This design was run with a modified .lib file in place of the original IHP SG13G2 PDK's. Gate delays, capacitances and power were changed (see the excerpt below), so these are not the results of the original IHP SG13G2. The PDK's .lef, .gds and wire RC files are unchanged.

$ cat src/rtl/rc4_decrypt_fsm.sv
// rc4_decrypt_fsm
//   RC4 PRGA decryption stage. Once S has been initialised and key-shuffled,
//   a `start` makes this block request the S-memory port, then for each of
//   MSG_LEN bytes it reads/swaps S, fetches the keystream byte, XORs it with
//   the encrypted ROM byte and writes the plaintext to the decrypted RAM.
//   A plaintext byte outside {0x20, 0x61..0x7A} aborts the run early and
//   raises `char_invalid` so a key-search controller can try the next key.
//
// Ports
//   clk, reset_n         clock, asynchronous active-low reset
//   start                level request, sampled only in IDLE
//   busy                 high in every state except IDLE
//   finish               one-cycle pulse in DONE
//   char_invalid         sticky abort flag, cleared when a start is accepted
//   mem_req / mem_gnt    S-memory ownership handshake with the memory handler
//   s_address/s_data/s_wren/s_q   S memory port (1-cycle read latency)
//   rom_address/rom_q    encrypted-message ROM (address is the byte index k)
//   d_address/d_data/d_wren       decrypted-message RAM write port
module rc4_decrypt_fsm #(
   parameter int MSG_LEN = 32,
   localparam int AW = (MSG_LEN > 1) ? $clog2(MSG_LEN) : 1
) (
   input  logic          clk,
   input  logic          reset_n,
   input  logic          start,
   output logic          busy,
   output logic          finish,
   output logic          char_invalid,
   output logic          mem_req,
   input  logic          mem_gnt,
   output logic [7:0]    s_address,
   output logic [7:0]    s_data,
   output logic          s_wren,
   input  logic [7:0]    s_q,
   output logic [AW-1:0] rom_address,
   input  logic [7:0]    rom_q,
   output logic [AW-1:0] d_address,
   output logic [7:0]    d_data,
   output logic          d_wren
);

   localparam logic [AW-1:0] K_LAST = AW'(MSG_LEN - 1);

   typedef enum logic [3:0] {
      IDLE,
      REQ,
      RD_SI,
      WAIT_SI,
      RD_SJ,
      WAIT_SJ,
      WR_SI,
      WR_SJ,
      RD_F,
      WAIT_F,
      WR_D,
      DONE
   } state_t;

   state_t state, nxt;

   logic [7:0]    i, j, si, sj, f;
   logic [AW-1:0] k;
   logic [7:0]    pt;
   logic          pt_ok;

   // rom_q has been stable for several cycles by the time WR_D is reached,
   // so the plaintext can be formed combinationally from the captured f.
   assign pt    = f ^ rom_q;
   assign pt_ok = ((pt >= 8'h61) && (pt <= 8'h7A)) || (pt == 8'h20);

   assign rom_address = k;

   // ---------------------------------------------------------------- state
   always_ff @(posedge clk or negedge reset_n) begin
      if (!reset_n) state <= IDLE;
      else          state <= nxt;
   end

   // ----------------------------------------------------------- next state
   always_comb begin
      nxt = state;
      unique case (state)
         IDLE:    if (start)   nxt = REQ;
         REQ:     if (mem_gnt) nxt = RD_SI;
         RD_SI:   nxt = WAIT_SI;
         WAIT_SI: nxt = RD_SJ;
         RD_SJ:   nxt = WAIT_SJ;
         WAIT_SJ: nxt = WR_SI;
         WR_SI:   nxt = WR_SJ;
         WR_SJ:   nxt = RD_F;
         RD_F:    nxt = WAIT_F;
         WAIT_F:  nxt = WR_D;
         WR_D:    nxt = (!pt_ok || (k == K_LAST)) ? DONE : RD_SI;
         DONE:    nxt = IDLE;
         default: nxt = IDLE;
      endcase
   end

   // -------------------------------------------------------------- datapath
   always_ff @(posedge clk or negedge reset_n) begin
      if (!reset_n) begin
         i            <= '0;
         j            <= '0;
         k            <= '0;
         si           <= '0;
         sj           <= '0;
         f            <= '0;
         char_invalid <= 1'b0;
      end else begin
         unique case (state)
            IDLE: begin
               if (start) begin
                  i            <= '0;
                  j            <= '0;
                  k            <= '0;
                  si           <= '0;
                  sj           <= '0;
                  f            <= '0;
                  char_invalid <= 1'b0;
               end
            end
            RD_SI:   i <= i + 8'd1;
            // j uses the freshly read S[i] directly; si is only a copy for
            // the later swap and the f-address sum.
            WAIT_SI: begin
               si <= s_q;
               j  <= j + s_q;
            end
            WAIT_SJ: sj <= s_q;
            WAIT_F:  f  <= s_q;
            WR_D: begin
               if (!pt_ok)           char_invalid <= 1'b1;
               else if (k != K_LAST) k <= k + AW'(1);
            end
            default: ;
         endcase
      end
   end

   // --------------------------------------------------------------- outputs
   // i == j needs no special case: WR_SJ lands on the same word after WR_SI
   // and leaves S[i] = si, which is exactly what a swap with itself means.
   always_comb begin
      busy      = (state != IDLE);
      finish    = (state == DONE);
      mem_req   = (state != IDLE) && (state != DONE);
      s_address = '0;
      s_data    = '0;
      s_wren    = 1'b0;
      d_address = '0;
      d_data    = '0;
      d_wren    = 1'b0;
      unique case (state)
         RD_SI: s_address = i + 8'd1;
         RD_SJ: s_address = j;
         WR_SI: begin
            s_address = i;
            s_data    = sj;
            s_wren    = 1'b1;
         end
         WR_SJ: begin
            s_address = j;
            s_data    = si;
            s_wren    = 1'b1;
         end
         RD_F:  s_address = si + sj;
         WR_D: begin
            // the offending byte of an abort is still written
            d_address = k;
            d_data    = pt;
            d_wren    = 1'b1;
         end
         default: ;
      endcase
   end

endmodule

$ cat config.mk
export PLATFORM = ihp-sg13g2
export DESIGN_NAME = rc4_decrypt_fsm
export DESIGN_NICKNAME = d
export VERILOG_FILES = /design/src/rtl/rc4_decrypt_fsm.sv
export SDC_FILE = /design/constraint.sdc
export NUM_CORES = 1
export LEC_CHECK = 0
export BUFFER_PORTS_ARGS = -buffer_cell sg13g2_buf_2
export CORE_MARGIN = 20
export CORE_UTILIZATION = 55
export DETAILED_ROUTE_END_ITERATION = 8
export GPL_TIMING_DRIVEN = 0
export LIB_FILES = /design/modified/sg13g2_stdcell_typ_1p20V_25C.lib
export PLACE_DENSITY_LB_ADDON = 0.25
export RECOVER_POWER = 50
export SLEW_MARGIN = 20
export SYNTH_ARGS = -nofsm -noshare
export SYNTH_HDL_FRONTEND = slang
export SYNTH_SLANG_ARGS = --single-unit
export TNS_END_PERCENT = 10
$ cat constraint.sdc
create_clock -name clk -period 2.1 [get_ports clk]
set_clock_uncertainty 0.2 [all_clocks]
set_input_delay 0.42 -clock clk [delete_from_list [all_inputs] [get_ports clk]]
set_output_delay 0.42 -clock clk [all_outputs]
set_load 0.01 [all_outputs]
$ cat ihp-sg13g2_excerpts/config.mk
# Excerpt of ihp-sg13g2/config.mk
# A value set with ?= is a default, which the design's own settings replace.
export DONT_USE_CELLS += \
sg13g2_lgcp_1 \
sg13g2_sighold \
sg13g2_slgcp_1 \
sg13g2_dfrbp_2
export IO_PLACER_V ?= Metal2
export IO_PLACER_H ?= Metal3
export MIN_ROUTING_LAYER    ?= Metal2
export MAX_ROUTING_LAYER    ?= Metal5
$ cat ihp-sg13g2_excerpts/tech.lef
# Excerpt of ihp-sg13g2/lef/sg13g2_tech.lef
LAYER Metal2
  TYPE ROUTING ;
  DIRECTION VERTICAL ;
  PITCH 0.48 ;
  WIDTH 0.20 ;
END Metal2
LAYER Metal3
  TYPE ROUTING ;
  DIRECTION HORIZONTAL ;
  PITCH 0.42 ;
  WIDTH 0.20 ;
END Metal3
LAYER Metal4
  TYPE ROUTING ;
  DIRECTION VERTICAL ;
  PITCH 0.48 ;
  WIDTH 0.20 ;
END Metal4
LAYER Metal5
  TYPE ROUTING ;
  DIRECTION HORIZONTAL ;
  PITCH 0.42 ;
  WIDTH 0.20 ;
END Metal5
# Excerpt of ihp-sg13g2/lef/sg13g2_stdcell.lef
SITE CoreSite
  CLASS CORE ;
  SIZE 0.48 BY 3.78 ;
END CoreSite
$ cat ihp-sg13g2_excerpts/setRC.tcl
# Excerpt of ihp-sg13g2/setRC.tcl
# kohm/um and pF/um, for estimates until the routed wires are extracted.
set_layer_rc -layer Metal2 -resistance 2.53519E-03 -capacitance 1.69121E-04
set_layer_rc -layer Metal3 -resistance 1.54329E-03 -capacitance 1.82832E-04
set_layer_rc -layer Metal4 -resistance 6.31424E-04 -capacitance 1.66454E-04
set_layer_rc -layer Metal5 -resistance 6.84051E-04 -capacitance 8.57431E-05
set_wire_rc -signal -resistance 2.07259E-03 -capacitance 1.73072E-04
set_wire_rc -clock -resistance 2.48603E-03 -capacitance 1.44812E-04
$ cat ihp-sg13g2_excerpts/modified/cells.lib
/* modified .lib (not the original values) */
/* An excerpt, not the whole library; the values are the modified ones that the flow read. Cells:
   for some kinds of gate, the type with the most instances after synthesis (run 1). Some cells of
   the worst setup path after synthesis (run 1) are included. Delay tables are given for some arcs
   of that path, cut to the rows and columns near its slews and loads. Of an arc's conditions, only
   those that set its delay on the path are kept. The other tables are samples, cut to their first
   index points. Other cells, attributes and tables are omitted. */
/* /design/modified/sg13g2_stdcell_typ_1p20V_25C.lib (modified) */
library (sg13g2_stdcell_typ_1p20V_25C) {
  delay_model : table_lookup;
  capacitive_load_unit (1,pf);
  leakage_power_unit : "1pW";
  time_unit : "1ns";
  voltage_unit : "1V";
  input_threshold_pct_fall : 50;
  input_threshold_pct_rise : 50;
  nom_voltage : 1.2;
  output_threshold_pct_fall : 50;
  output_threshold_pct_rise : 50;
  slew_lower_threshold_pct_fall : 20;
  slew_lower_threshold_pct_rise : 20;
  slew_upper_threshold_pct_fall : 80;
  slew_upper_threshold_pct_rise : 80;
  power_lut_template (POWER_7x7ds1) {
    variable_1 : input_transition_time;
    variable_2 : total_output_net_capacitance;
  }
  lu_table_template (TIMING_DELAY_7x7ds1) {
    variable_1 : input_net_transition;
    variable_2 : total_output_net_capacitance;
  }
  power_lut_template (passive_POWER_7x1ds1) {
    variable_1 : input_transition_time;
  }
  cell (sg13g2_a221oi_1) {
    area : 14.5152;
    pin (Y) {
      direction : "output";
      function : "!((A1*A2)+(B1*B2)+C1)";
      max_capacitance : 0.3;
      timing () {
        related_pin : "B1";
        timing_sense : negative_unate;
        timing_type : combinational;
        when : "(A1 * !A2 * B2 * !C1)";
        cell_rise (TIMING_DELAY_7x7ds1) {
          index_1 ("0.0186, 0.0966");
          index_2 ("0.001, 0.0234");
          values ( \
            "0.0467634, 0.145154", \
            "0.0598315, 0.159716" \
          );
        }
      }
    }
    pin (A1) {
      direction : "input";
      capacitance : 0.0033522;
    }
    pin (A2) {
      direction : "input";
      capacitance : 0.00339279;
    }
    pin (B1) {
      direction : "input";
      capacitance : 0.00330472;
    }
    pin (B2) {
      direction : "input";
      capacitance : 0.00341327;
    }
    pin (C1) {
      direction : "input";
      capacitance : 0.00322717;
    }
  }
  cell (sg13g2_a22oi_1) {
    area : 10.8486;
    cell_leakage_power : 319.389;
    pin (Y) {
      direction : "output";
      function : "!((A1*A2)+(B1*B2))";
      max_capacitance : 0.3;
    }
    pin (A1) {
      direction : "input";
      capacitance : 0.00350708;
    }
    pin (A2) {
      direction : "input";
      capacitance : 0.00349813;
    }
    pin (B1) {
      direction : "input";
      capacitance : 0.00343279;
    }
    pin (B2) {
      direction : "input";
      capacitance : 0.00340739;
    }
  }
  cell (sg13g2_and2_1) {
    area : 9.072;
    cell_leakage_power : 382.556;
    pin (X) {
      direction : "output";
      function : "(A*B)";
      max_capacitance : 0.3;
    }
    pin (A) {
      direction : "input";
      capacitance : 0.00213575;
    }
    pin (B) {
      direction : "input";
      capacitance : 0.00213034;
    }
  }
  cell (sg13g2_and3_1) {
    area : 12.7008;
    pin (X) {
      direction : "output";
      function : "(A*B*C)";
      max_capacitance : 0.3;
      timing () {
        related_pin : "A";
        timing_sense : positive_unate;
        timing_type : combinational;
        cell_rise (TIMING_DELAY_7x7ds1) {
          index_1 ("0.0186, 0.0966");
          index_2 ("0.001, 0.0234");
          values ( \
            "0.0809104, 0.148957", \
            "0.10953, 0.178036" \
          );
        }
      }
    }
    pin (A) {
      direction : "input";
      capacitance : 0.00213;
    }
    pin (B) {
      direction : "input";
      capacitance : 0.0021121;
    }
    pin (C) {
      direction : "input";
      capacitance : 0.00211888;
    }
  }
  cell (sg13g2_buf_1) {
    area : 7.2576;
    cell_leakage_power : 148.928;
    pin (X) {
      direction : "output";
      function : "A";
      max_capacitance : 0.3;
      internal_power () {
        related_pin : "A";
        rise_power (POWER_7x7ds1) {
          index_1 ("0.0186, 0.0966");
          index_2 ("0.001, 0.0234");
          values ( \
            "0.00720017, 0.00771677", \
            "0.00685824, 0.00728168" \
          );
        }
      }
    }
    pin (A) {
      direction : "input";
      capacitance : 0.00178808;
    }
  }
  cell (sg13g2_buf_2) {
    area : 9.072;
    pin (X) {
      direction : "output";
      function : "A";
      max_capacitance : 0.6;
      timing () {
        related_pin : "A";
        timing_sense : positive_unate;
        timing_type : combinational;
        cell_rise (TIMING_DELAY_7x7ds1) {
          index_1 ("0.0186, 0.0966, 0.174");
          index_2 ("0.001, 0.0468");
          values ( \
            "0.0274735, 0.061839", \
            "0.0458191, 0.0807143", \
            "0.0576892, 0.0933102" \
          );
        }
      }
    }
    pin (A) {
      direction : "input";
      capacitance : 0.00206922;
    }
  }
  cell (sg13g2_dfrbpq_1) {
    area : 48.9888;
    cell_leakage_power : 1005.72;
    pin (Q) {
      direction : "output";
      function : "IQ";
      max_capacitance : 0.3;
      timing () {
        related_pin : "CLK";
        timing_sense : non_unate;
        timing_type : rising_edge;
        cell_rise (TIMING_DELAY_7x7ds1) {
          index_1 ("0.0186, 0.0966, 0.174");
          index_2 ("0.001, 0.0234");
          values ( \
            "0.0812822, 0.115209", \
            "0.100819, 0.135045", \
            "0.114167, 0.14833" \
          );
        }
      }
    }
    pin (CLK) {
      direction : "input";
      capacitance : 0.00221574;
      internal_power () {
        rise_power (passive_POWER_7x1ds1) {
          index_1 ("0.0186, 0.0966, 0.174");
          values ( \
            "0.012041, 0.0116199, 0.0116487" \
          );
        }
      }
    }
    pin (D) {
      direction : "input";
      capacitance : 0.0011357;
    }
    pin (RESET_B) {
      direction : "input";
      capacitance : 0.00406933;
    }
    ff (IQ,IQN) {
      clear : "RESET_B'";
      clocked_on : "CLK";
      next_state : "D";
    }
  }
  cell (sg13g2_inv_1) {
    area : 5.4432;
    cell_leakage_power : 157.508;
    pin (Y) {
      direction : "output";
      function : "!(A)";
      max_capacitance : 0.3;
      timing () {
        related_pin : "A";
        timing_sense : negative_unate;
        timing_type : combinational;
        cell_rise (TIMING_DELAY_7x7ds1) {
          index_1 ("0.0186, 0.0966");
          index_2 ("0.001, 0.0234");
          values ( \
            "0.01748, 0.0721624", \
            "0.0338584, 0.108272" \
          );
        }
      }
    }
    pin (A) {
      direction : "input";
      capacitance : 0.00243733;
    }
  }
  cell (sg13g2_mux2_1) {
    area : 18.144;
    cell_leakage_power : 603.531;
    pin (X) {
      direction : "output";
      function : "(!S*A0)+(S*A1)";
      max_capacitance : 0.3;
      timing () {
        related_pin : "A0";
        timing_sense : positive_unate;
        timing_type : combinational;
        cell_rise (TIMING_DELAY_7x7ds1) {
          index_1 ("0.0186, 0.0966");
          index_2 ("0.001, 0.0234, 0.039");
          values ( \
            "0.0513233, 0.0972002, 0.126037", \
            "0.0743939, 0.120487, 0.149386" \
          );
        }
      }
    }
    pin (A0) {
      direction : "input";
      capacitance : 0.00255811;
    }
    pin (A1) {
      direction : "input";
      capacitance : 0.00265384;
    }
    pin (S) {
      direction : "input";
      capacitance : 0.00464629;
    }
  }
  cell (sg13g2_nand2_1) {
    area : 7.2576;
    cell_leakage_power : 180.365;
    pin (Y) {
      direction : "output";
      function : "!(A*B)";
      max_capacitance : 0.3;
    }
    pin (A) {
      direction : "input";
      capacitance : 0.00282821;
    }
    pin (B) {
      direction : "input";
      capacitance : 0.00291856;
    }
  }
  cell (sg13g2_nand4_1) {
    area : 10.8864;
    pin (Y) {
      direction : "output";
      function : "!(A*B*C*D)";
      max_capacitance : 0.3;
      timing () {
        related_pin : "D";
        timing_sense : negative_unate;
        timing_type : combinational;
        cell_fall (TIMING_DELAY_7x7ds1) {
          index_1 ("0.0186, 0.0966, 0.174");
          index_2 ("0.001, 0.0234");
          values ( \
            "0.0779789, 0.245237", \
            "0.102266, 0.272586", \
            "0.11891, 0.29463" \
          );
        }
      }
    }
    pin (A) {
      direction : "input";
      capacitance : 0.00281361;
    }
    pin (B) {
      direction : "input";
      capacitance : 0.00295013;
    }
    pin (C) {
      direction : "input";
      capacitance : 0.00296849;
    }
    pin (D) {
      direction : "input";
      capacitance : 0.00293935;
    }
  }
  cell (sg13g2_nor2_1) {
    area : 7.2576;
    cell_leakage_power : 149.262;
    pin (Y) {
      direction : "output";
      function : "!(A+B)";
      max_capacitance : 0.3;
      timing () {
        related_pin : "A";
        timing_sense : negative_unate;
        timing_type : combinational;
        cell_rise (TIMING_DELAY_7x7ds1) {
          index_1 ("0.0186, 0.0966");
          index_2 ("0.001, 0.0234, 0.039");
          values ( \
            "0.0239103, 0.0985627, 0.149737", \
            "0.037398, 0.116303, 0.167649" \
          );
        }
      }
    }
    pin (A) {
      direction : "input";
      capacitance : 0.00343597;
    }
    pin (B) {
      direction : "input";
      capacitance : 0.00329854;
    }
  }
  cell (sg13g2_o21ai_1) {
    area : 9.072;
    cell_leakage_power : 339.395;
    pin (Y) {
      direction : "output";
      function : "!((A1+A2)*B1)";
      max_capacitance : 0.3;
      timing () {
        related_pin : "B1";
        timing_sense : negative_unate;
        timing_type : combinational;
        when : "(!A1 * A2)";
        cell_fall (TIMING_DELAY_7x7ds1) {
          index_1 ("0.0186, 0.0966, 0.174");
          index_2 ("0.001, 0.0234, 0.039");
          values ( \
            "0.0204568, 0.0840321, 0.127089", \
            "0.0343835, 0.110486, 0.154191", \
            "0.0417789, 0.133101, 0.17977" \
          );
        }
      }
      internal_power () {
        related_pin : "B1";
        rise_power (POWER_7x7ds1) {
          index_1 ("0.0186, 0.0966");
          index_2 ("0.001, 0.0234, 0.039");
          values ( \
            "0.00113925, 0.00148473, 0.0014796", \
            "0.00103608, 0.00132595, 0.00135217" \
          );
        }
      }
    }
    pin (A1) {
      direction : "input";
      capacitance : 0.00259609;
    }
    pin (A2) {
      direction : "input";
      capacitance : 0.00257226;
    }
    pin (B1) {
      direction : "input";
      capacitance : 0.00247142;
    }
  }
  cell (sg13g2_or2_1) {
    area : 9.072;
    cell_leakage_power : 278.046;
    pin (X) {
      direction : "output";
      function : "(A+B)";
      max_capacitance : 0.3;
      timing () {
        related_pin : "A";
        timing_sense : positive_unate;
        timing_type : combinational;
        cell_rise (TIMING_DELAY_7x7ds1) {
          index_1 ("0.0186, 0.0966, 0.174");
          index_2 ("0.001, 0.0234");
          values ( \
            "0.0377657, 0.0819685", \
            "0.0626654, 0.107219", \
            "0.078723, 0.123859" \
          );
        }
      }
    }
    pin (A) {
      direction : "input";
      capacitance : 0.00254281;
    }
    pin (B) {
      direction : "input";
      capacitance : 0.00236603;
    }
  }
  cell (sg13g2_xnor2_1) {
    area : 14.5152;
    cell_leakage_power : 496.656;
    pin (Y) {
      direction : "output";
      function : "!(A^B)";
      max_capacitance : 0.3;
      timing () {
        related_pin : "B";
        timing_sense : positive_unate;
        timing_type : combinational;
        when : "A";
        cell_fall (TIMING_DELAY_7x7ds1) {
          index_1 ("0.0966, 0.174, 0.3294");
          index_2 ("0.001, 0.0234");
          values ( \
            "0.0977205, 0.185764", \
            "0.117263, 0.206394", \
            "0.145282, 0.236893" \
          );
        }
      }
    }
    pin (A) {
      direction : "input";
      capacitance : 0.00624019;
    }
    pin (B) {
      direction : "input";
      capacitance : 0.00564802;
    }
  }
}
# results with the modified .lib
# The excerpt's cells in the synthesized netlist (run 1)
# cell_type n area_um2
set synth_cells_by_type {}
lappend synth_cells_by_type {buf_1 53 384.7}
lappend synth_cells_by_type {nor2_1 52 377.4}
lappend synth_cells_by_type {dfrbpq_1 50 2449.4}
lappend synth_cells_by_type {o21ai_1 49 444.5}
lappend synth_cells_by_type {inv_1 41 223.2}
lappend synth_cells_by_type {nand2_1 37 268.5}
lappend synth_cells_by_type {xnor2_1 26 377.4}
lappend synth_cells_by_type {a22oi_1 25 271.2}
lappend synth_cells_by_type {and2_1 15 136.1}
lappend synth_cells_by_type {a221oi_1 12 174.2}
lappend synth_cells_by_type {or2_1 9 81.6}
lappend synth_cells_by_type {mux2_1 5 90.7}
lappend synth_cells_by_type {and3_1 5 63.5}
lappend synth_cells_by_type {nand4_1 4 43.5}
lappend synth_cells_by_type {buf_2 2 18.1}
lappend synth_cells_by_type {{types not in the excerpt (18)} 104 1101.3}
lappend synth_cells_by_type {total 489 6505.5}

# Slew, load and delay along the worst setup path after synthesis (run 1)
# No wires, ideal clock.
dict set report synth_path_start {
  path_type {register to output}
  launch_clk_at_ns 0.0000
}
# cell_type pins edge_in_out in_slew_ns output_load_pF arc_delay_ns out_arrival_ns
set synth_arcs {}
lappend synth_arcs {dfrbpq_1 {CLK to Q} {rise to rise} 0.0000 0.0069 0.0855 0.0855}
lappend synth_arcs {buf_8 {A to X} {rise to rise} 0.0207 0.0179 0.0311 0.1166}
lappend synth_arcs {and3_1 {A to X} {rise to rise} 0.0111 0.0018 0.0806 0.1972}
lappend synth_arcs {buf_1 {A to X} {rise to rise} 0.0250 0.0111 0.0402 0.2374}
lappend synth_arcs {and2_1 {B to X} {rise to rise} 0.0269 0.0021 0.0698 0.3072}
lappend synth_arcs {buf_2 {A to X} {rise to rise} 0.0212 0.0125 0.0367 0.3439}
lappend synth_arcs {nand4_1 {D to Y} {rise to fall} 0.0183 0.0119 0.1595 0.5035}
lappend synth_arcs {xnor2_1 {B to Y} {fall to fall} 0.1563 0.0033 0.1220 0.6254}
lappend synth_arcs {a221oi_1 {B1 to Y} {fall to rise} 0.0438 0.0025 0.0578 0.6832}
lappend synth_arcs {o21ai_1 {B1 to Y} {rise to fall} 0.0502 0.0100 0.0537 0.7369}
dict set report synth_capture {
  arrival_ns 0.7369
  required_ns 1.4800
  setup_slack_ns 0.7431
}

# results with the modified .lib
==> metrics.txt, run 1 <==
top-area cell type share of the netlist area=0.377; ANT nets after route=0; cell mode on critical path=sg13g2_buf_1; post-route minimum period=1.79 ns; Starting Density=0.567; FMAX=558 MHz; prevailing post-synth register cell=sg13g2_dfrbpq_1; via total after detailed routing=3612; largest stage delay on the critical path=0.21 ns; share of cells above drive strength 1=0.0997; top area cells in the synthesized netlist=sg13g2_dfrbpq_1, sg13g2_o21ai_1, sg13g2_buf_1; initial antenna violation count=0; # Max-Cap Violations=0; endpoint arrival time on the critical path=1.17 ns; quantity of I/O buffers inserted on ports=51; Detailed Place HPWL=10900 µm; antenna cells=0; part of the cycle the worst path needs=0.853; switching component of the power=1.40 mW; outcome=complete, no violations; aggregate routed wire length=13800 µm; relative contribution of sequential cells to total power=0.450; die width=149 µm; DRC=0; Worst setup SP type=flip-flop; largest voltage drop on the vdd net=8.81 mV; synthesized instance count=489; relative area change from synthesis to final layout=17.6%; final sum of negative setup slack=0 ns; clock share of power=0.088; Finished Core Util=0.666; combinational fraction of design power=0.461; total count of max-transition violations in the final report=0; Detailed Routing Iterations Pass 1=4; cell with the biggest individual delay on the critical path=sg13g2_nand4_1; number of warnings issued by yosys=1; area of all placed cells without fillers=0.00765 mm²; maximum number of pins on one net before global-route repair=9; Die Outline Area=0.0221 mm²; Pleak=601 nW; Final Wtd Congestion=0.505; count of standard-cell rows=28; WL Metal2=7500 µm; total number of nets in the final design=618; clock slew at the register clock pins of the worst setup and hold paths=0.02 ns; average via count per standard cell=6.00; measured slew at the worst slew-check pin=0.241 ns; htree depth=3; number of global-route vias before repair=3518; clock buffer depth=2; die height=149 µm; leading area contributor after synthesis=sg13g2_dfrbpq_1; switching power share of the total=0.311; wire length of the first global-routing pass=21600 µm; WS Path Type=flip-flop to output pin; post-synthesis sequential area ratio=0.377; max-fanout violation count=0; Crit path max-delay family=simple AND/OR/NAND/NOR gates; global routing usage summed across all routing layers=0.0849; final-layout worst hold slack=0.00241 ns; unrepaired setup endpoints after global routing=false; number of synthesized register bits=50; list of cells traversed by the critical path=dlygate4sd3_1, buf_1, and3_1, buf_1, and2_1, buf_1, nand4_1, xnor2_1, a221oi_1, o21ai_1, buf_2; count of endpoints failing hold in the final timing report=0; global-route congestion overflow total=0; average wire length per cell after detail routing=22.9 µm; number of setup violations in the final report=0; ports placed on the boundary=60; ratio of total power to cell area=586 mW/mm²; clock latency on the worst-skew pair=0.10 ns; syn_area_per_cell=13.3 µm²; Rel. slew slack=0.904; Tapcells=0; detailed-routed wire length on Metal3=5790 µm; total clock buffers created by CTS=9; Crit Path Max Fanout=6; count of filler cells inserted in the layout=649; Buffers & Inverters on Critical Path=5; kind of end point of the critical path=output pin; summed instance area of the synthesized netlist=0.00651 mm²; Critical Path RT=1.48 ns; core footprint=0.0115 mm²; cell internal power dissipation=3.09 mW; TritonCTS Sinks=50; Post-synth top cells=sg13g2_buf_1, sg13g2_nor2_1, sg13g2_dfrbpq_1; Clk Tree Root Cell=sg13g2_buf_4; post-CTS repair timing setup buffer count=0; Metal4 routed wirelength=450 µm; kind of path behind the tightest hold check=flip-flop to flip-flop; number of distinct library cells after synthesis=33; DP Area=0.00714 mm²; number of nets produced by synthesis=509; clock tree from TritonCTS=built; cell with the most instances after synthesis=sg13g2_buf_1; DRC violation total after the first TritonRoute iteration=264
state kept, by name, indices dropped and copies added, names as in the netlist:
signal,flops
i,8
j,8
char_invalid,1
si,8
sj,8
f,8
state,4
rom_address,5
metrics by stage:
step / cells / worst slack, ns / total power [mW]
6_report: 602 / 0.309 / 4.49
3_3_place_gp: 540 / 0.648 / 3.78
5_1_grt: 602 / 0.198 / 4.75
4_1_cts: 602 / 0.353 / 4.50
2_1_floorplan: 489 / 0.743 / 3.36
3_5_place_dp: 564 / 0.629 / 3.90
power groups by stage:
stage | sequential (mW) | combinational [mW] | clock, mW
after CTS | 2.02 | 2.08 | 0.400
after detailed placement | 2.04 | 1.86 | 0
final | 2.02 | 2.07 | 0.395
after floorplan | 2.02 | 1.34 | 0
after global routing | 2.04 | 2.27 | 0.438
after global placement | 2.03 | 1.74 | 0
kinds of logic after synthesis:
kind of cell	after synthesis	share of synthesized area
multiplexers	5	0.0139
flip-flops	50	0.377
buffers and inverters	99	0.105
AND/OR/NAND/NOR	182	0.242
AO/OA/AOI/OAI	123	0.196
XOR/XNOR	30	0.0669
worst paths after layout:
kind,from,to,slack [ns],cells past startpoint
max,i[0]$_DFFE_PN0P_,s_address[7],0.31,11
min,j[0]$_DFFE_PN0P_,j[0]$_DFFE_PN0P_,0.002,2
max reg2reg,state[3]$_DFFE_PN0P_,rom_address[2]$_DFFE_PN0P_,0.82,10
min reg2reg,j[0]$_DFFE_PN0P_,j[0]$_DFFE_PN0P_,0.002,2
max in group asynchronous,reset_n,sj[0]$_DFFE_PN0P_,1.20,4
min in group asynchronous,reset_n,i[5]$_DFFE_PN0P_,0.29,2
area by class of cell:
class / count / area (µm²) / area share
multi-input combinational: 340 / 3370 / 0.441
sequential: 50 / 2450 / 0.320
timing repair buffer: 98 / 1000 / 0.131
buffer: 57 / 421 / 0.0550
inverter: 42 / 241 / 0.0315
clock buffer: 9 / 131 / 0.0171
clock inverter: 6 / 32.7 / 0.00427
timing repair:
item / CTS / global route
hold buffers: 23 / 0
gates resized for setup: 0 / 0
endpoints found under the hold margin: 23 / 0
metal layers:
metal,track usage,part of all wire
Metal2,0.215,0.54
Metal3,0.134,0.42
Metal4,0,0.033
Metal5,0,0.0018
tightest hold or removal path, delay by kind of cell (launching register included):
kind	cells	cell delay (ns)
buffers and inverters	1	0.06
flip-flops	1	0.08
AO/OA/AOI/OAI	1	0.04
cells in the final DEF, fill, tap and decap left out, drive strengths merged, types with 9 or more instances in the layout:
cell,Yosys,layout
buf,57,141
nor2,52,52
dfrbpq,50,50
o21ai,49,49
inv,42,48
nand2,38,38
xnor2,26,26
a22oi,25,25
a21oi,23,23
dlygate4sd3,0,23
nand3,17,17
and2,16,16
a21o,14,14
a221oi,12,12
nor3,11,11
nor2b,10,10
or2,9,9
nand2b,9,9
Power figures use the tool's default switching activity.
==> inputs of run 2 (changes only) <==
--- a/config.mk
+++ b/config.mk
@@ -7,7 +7,7 @@
 export LEC_CHECK = 0
 export BUFFER_PORTS_ARGS = -buffer_cell sg13g2_buf_2
 export CORE_MARGIN = 20
-export CORE_UTILIZATION = 55
+export CORE_UTILIZATION = 29
 export DETAILED_ROUTE_END_ITERATION = 8
 export GPL_TIMING_DRIVEN = 0
 export LIB_FILES = /design/modified/sg13g2_stdcell_typ_1p20V_25C.lib
# results with the modified .lib
==> metrics.txt, run 2 (synthesized netlist as in run 1, its figures left out) <==
outcome=finished with violations; failing checks=hold timing; WL Metal2=8140 µm; Worst setup SP type=flip-flop; Tapcells=0; max-fanout violation count=0; part of the cycle the worst path needs=0.846; wire length of the first global-routing pass=23100 µm; final-layout worst hold slack=-0.00127 ns; number of global-route vias before repair=3473; count of standard-cell rows=38; Cells after DPL=565; switching component of the power=1.43 mW; clock slew at the register clock pins of the worst setup and hold paths=0.01 ns; Metal2 Resource Use GR=0.139; core footprint=0.0214 mm²; count of endpoints failing hold in the final timing report=1; switching power share of the total=0.303; clock latency on the worst-skew pair=0.08 ns; Detailed Place HPWL=12000 µm; clock share of power=0.134; initial antenna violation count=0; cell internal power dissipation=3.29 mW; clock buffer depth=2; total number of nets in the final design=619; total count of max-transition violations in the final report=0; WS Path Type=flip-flop to output pin; CTS-repair resized insts=0; aggregate routed wire length=14900 µm; post-CTS repair timing setup buffer count=0; global routing usage summed across all routing layers=0.0554; average via count per standard cell=5.89; global-route congestion overflow total=0; share of cells above drive strength 1=0.0978; kind of path behind the tightest hold check=flip-flop to flip-flop; FMAX=563 MHz; Reg2Reg Setup Slack=0.82 ns; most used routing layer in global routing=Metal2; worst setup slack after layout=0.323 ns; Critical Path RT=1.48 ns; DRC=0; combinational fraction of design power=0.438; final sum of negative setup slack=0 ns; commonest non-fill, non-tap cells in the layout=sg13g2_buf_1, sg13g2_nor2_1, sg13g2_dfrbpq_1; Final Wtd Congestion=0.490; endpoint arrival time on the critical path=1.16 ns; htree depth=3; post-layout power=4.73 mW; final instance count without filler cells=603; Starting Density=0.303; Crit Path Max Fanout=6; most frequent standard cell in the layout excluding fill and tap cells=sg13g2_buf_1; Metal4 routed wirelength=402 µm; hold-fix buffers at CTS=23; die height=190 µm; via total after detailed routing=3551; TritonCTS Sinks=50; DRC violation total after the first TritonRoute iteration=187; post-place setup slack=0.614 ns; ANT nets after route=0; Die Outline Area=0.0360 mm²; largest voltage drop on the vdd net=9.07 mV; antenna cells=0; Metal3 Usage GRT=0.0870; number of setup violations in the final report=0; ratio of total power to cell area=611 mW/mm²; relative area change from synthesis to final layout=18.9%; die width=190 µm; total clock buffers created by CTS=9; maximum number of pins on one net before global-route repair=9; grt Metal4 use=0.00124; clock tree from TritonCTS=built; quantity of I/O buffers inserted on ports=51; relative contribution of sequential cells to total power=0.428; average wire length per cell after detail routing=24.8 µm; detailed-routed wire length on Metal3=6380 µm; count of filler cells inserted in the layout=1438; Pleak=2060 nW; # Max-Cap Violations=0; ports placed on the boundary=60; unrepaired setup endpoints after global routing=false; Detailed Routing Iterations Pass 1=4; Clk Tree Root Cell=sg13g2_buf_8; Rel. slew slack=0.898; post-route minimum period=1.78 ns; measured slew at the worst slew-check pin=0.255 ns; kind of end point of the critical path=output pin
==> run 2: changes by cell type in the layout (fill, tap and decap cells not counted) <==
cell          change
sg13g2_buf_4      -9
sg13g2_buf_8      +9
sg13g2_buf_2      -1
sg13g2_buf_1      +2
==> run 2: path summary, 6_finish.rpt <==
kind | startpoint | endpoint | cells past startpoint
max | i[0]$_DFFE_PN0P_ | s_address[7] | 11
min | i[3]$_DFFE_PN0P_ | i[3]$_DFFE_PN0P_ | 2
max reg2reg | state[3]$_DFFE_PN0P_ | rom_address[2]$_DFFE_PN0P_ | 10
min reg2reg | i[3]$_DFFE_PN0P_ | i[3]$_DFFE_PN0P_ | 2
max in group asynchronous | reset_n | i[6]$_DFFE_PN0P_ | 3
min in group asynchronous | reset_n | state[3]$_DFFE_PN0P_ | 2
==> run 2: routing by layer <==
layer | share of wire | up-vias
Metal5 | 0 | -
Metal4 | 0.027 | 0
Metal3 | 0.43 | 71
Metal2 | 0.55 | 1592
Metal1 | - | 1888
==> run 2: cell type report <==
type | instances | area, µm² | share of cell area
clock inverters | 6 | 32.7 | 0.00422
clock buffers | 9 | 212 | 0.0274
repair buffers | 99 | 1010 | 0.130
flip-flops and latches | 50 | 2450 | 0.317
inverters | 42 | 241 | 0.0312
multi-input cells | 340 | 3370 | 0.436
plain buffers | 57 | 421 | 0.0544
==> run 2: critical path, cell delays in order, from the launching register on <==
cell	delay [ns]
sg13g2_dfrbpq_1	0.08
sg13g2_dlygate4sd3_1	0.17
sg13g2_buf_1	0.06
sg13g2_and3_1	0.10
sg13g2_buf_1	0.05
sg13g2_and2_1	0.07
sg13g2_buf_1	0.05
sg13g2_nand4_1	0.21
sg13g2_xnor2_1	0.14
sg13g2_a221oi_1	0.07
sg13g2_o21ai_1	0.05
sg13g2_buf_2	0.04
==> run 2: power groups by stage <==
stage          sequential (mW)  combinational [mW]  clock, mW
2_1_floorplan             2.02                1.34          0
3_3_place_gp              2.04                1.80          0
3_5_place_dp              2.04                1.89          0
4_1_cts                   2.02                2.11      0.652
5_1_grt                   2.04                2.31      0.682
6_report                  2.02                2.07      0.634
==> run 2: stage by stage <==
step / utilization / area [µm²] / hold slack [ns]
final: 0.361 / 7740 / -0.00127
after global routing: 0.361 / 7740 / 0.0166
after CTS: 0.362 / 7770 / 0.00339
after detailed placement: 0.333 / 7150 / -0.0522
after global placement: 0.325 / 6970 / -0.0505
after floorplan: - / 6510 / -0.0530
==> inputs of run 3 (changes only) <==
==> constraint.sdc (replaced) <==
create_clock -name clk -period 1.75 [get_ports clk]
set_clock_uncertainty 0.2 [all_clocks]
set_input_delay 0.35 -clock clk [delete_from_list [all_inputs] [get_ports clk]]
set_output_delay 0.35 -clock clk [all_outputs]
set_load 0.01 [all_outputs]
# results with the modified .lib
==> metrics.txt, run 3 (synthesized netlist as in run 1, its figures left out) <==
post-layout power=5.70 mW; commonest non-fill, non-tap cells in the layout=sg13g2_buf_1, sg13g2_nor2_1, sg13g2_dfrbpq_1; kind of path behind the tightest hold check=flip-flop to flip-flop; launch point of the worst hold path=i[3]$_DFFE_PN0P_; endpoint of the worst register-to-register path=rom_address[2]$_DFFE_PN0P_; worst setup slack after layout=0.0823 ns; core footprint=0.0214 mm²; Final Wtd Congestion=0.490; Detailed Routing Iterations Pass 1=4; relative area change from synthesis to final layout=19.2%; clock slew at the register clock pins of the worst setup and hold paths=0.01 ns; unrepaired setup endpoints after global routing=false; total clock buffers created by CTS=9; clock latency on the worst-skew pair=0.08 ns; antenna cells=0; hold worst-path end=i[3]$_DFFE_PN0P_; count of standard-cell rows=38; Die Outline Area=0.0360 mm²; Critical Path RT=1.20 ns; worst r2r src=state[3]$_DFFE_PN0P_; Tapcells=0; number of setup violations in the final report=0; Metal2 Resource Use GR=0.139; Crit Path Max Fanout=6; most frequent standard cell in the layout excluding fill and tap cells=sg13g2_buf_1; failing checks=hold timing; final sum of negative setup slack=0 ns; via total after detailed routing=3546; Cells after DPL=565; DRC violation total after the first TritonRoute iteration=181; endpoint arrival time on the critical path=1.12 ns; ratio of total power to cell area=734 mW/mm²; part of the cycle the worst path needs=0.953; global-route congestion overflow total=0; TritonCTS Sinks=50; largest voltage drop on the vdd net=10.9 mV; final instance count without filler cells=603; Detailed Place HPWL=12000 µm; number of cells on the worst hold path=2; kind of end point of the critical path=output pin; average via count per standard cell=5.88; measured slew at the worst slew-check pin=0.255 ns; aggregate routed wire length=14900 µm; maximum number of pins on one net before global-route repair=9; total number of nets in the final design=619; die width=190 µm; FMAX=600 MHz; Reg2Reg Setup Slack=0.47 ns; path depth of the worst reg2reg path=10; die height=190 µm; count of endpoints failing hold in the final timing report=1; DRC=0; share of cells above drive strength 1=0.101; max-fanout violation count=0; Finished Core Util=0.362; WS Path Type=flip-flop to output pin; wire length of the first global-routing pass=23100 µm; Clk Tree Root Cell=sg13g2_buf_8; post-route minimum period=1.67 ns; final-layout worst hold slack=-0.00116 ns; total count of max-transition violations in the final report=0; clock tree from TritonCTS=built; most used routing layer in global routing=Metal2; area of all placed cells without fillers=0.00776 mm²; quantity of I/O buffers inserted on ports=51; # Max-Cap Violations=0; Pleak=2060 nW; global routing usage summed across all routing layers=0.0554; Worst setup SP type=flip-flop; number of global-route vias before repair=3473; ANT nets after route=0; outcome=finished with violations; post-place setup slack=0.334 ns; Starting Density=0.303; initial antenna violation count=0; Metal3 Usage GRT=0.0870; ports placed on the boundary=60; average wire length per cell after detail routing=24.8 µm; Rel. slew slack=0.898; clock buffer depth=2; DP Area=0.00715 mm²; htree depth=3; grt Metal4 use=0.00124; post-CTS repair timing setup buffer count=0
run 3: changes by cell type in the layout (fill, tap and decap cells not counted):
cell	delta
sg13g2_buf_1	-2
sg13g2_buf_8	+1
sg13g2_buf_2	+1
run 3: final cells by class:
cell class              instances  area, µm²
clock inverters                 6       32.7
clock buffers                   9        212
flip-flops and latches         50       2450
inverters                      42        241
multi-input cells             340       3370
fillers                      1437      13700
plain buffers                  57        439
repair buffers                 99       1010
run 3: how the worst max path moves through the flow:
stage,start,endpoint,slack [ns]
floorplan,i[0]$_DFFE_PN0P_,s_address[7],0.46
global placement,i[2]$_DFFE_PN0P_,s_address[7],0.36
detailed placement,i[2]$_DFFE_PN0P_,s_address[7],0.33
CTS,i[0]$_DFFE_PN0P_,s_address[7],0.07
global route,i[0]$_DFFE_PN0P_,s_address[7],0.01
finish,i[0]$_DFFE_PN0P_,s_address[7],0.08
run 3: layer usage:
layer,vias up,wire (µm)
Metal5,-,0
Metal4,0,401
Metal3,72,6370
Metal2,1586,8170
Metal1,1888,-
run 3: repair_timing:
action                                 4_1_cts  5_1_grt
gates resized for setup                      0        0
hold buffers                                23        0
endpoints found under the hold margin       23        0
run 3: power breakdown:
| part | internal (mW) | total, mW | switching [mW] |
|---|---|---|---|
| combinational | 1.15 | 2.51 | 1.35 |
| clock | 0.488 | 0.765 | 0.275 |
| sequential | 2.33 | 2.42 | 0.0949 |
| total | 3.97 | 5.70 | 1.72 |
run 3: worst max-delay path: stages, from the launching register on:
cell	delay, ns
sg13g2_dfrbpq_1	0.08
sg13g2_dlygate4sd3_1	0.18
sg13g2_buf_8	0.03
sg13g2_and3_1	0.09
sg13g2_buf_1	0.05
sg13g2_and2_1	0.07
sg13g2_buf_2	0.04
sg13g2_nand4_1	0.20
sg13g2_xnor2_1	0.14
sg13g2_a221oi_1	0.07
sg13g2_o21ai_1	0.05
sg13g2_buf_2	0.04
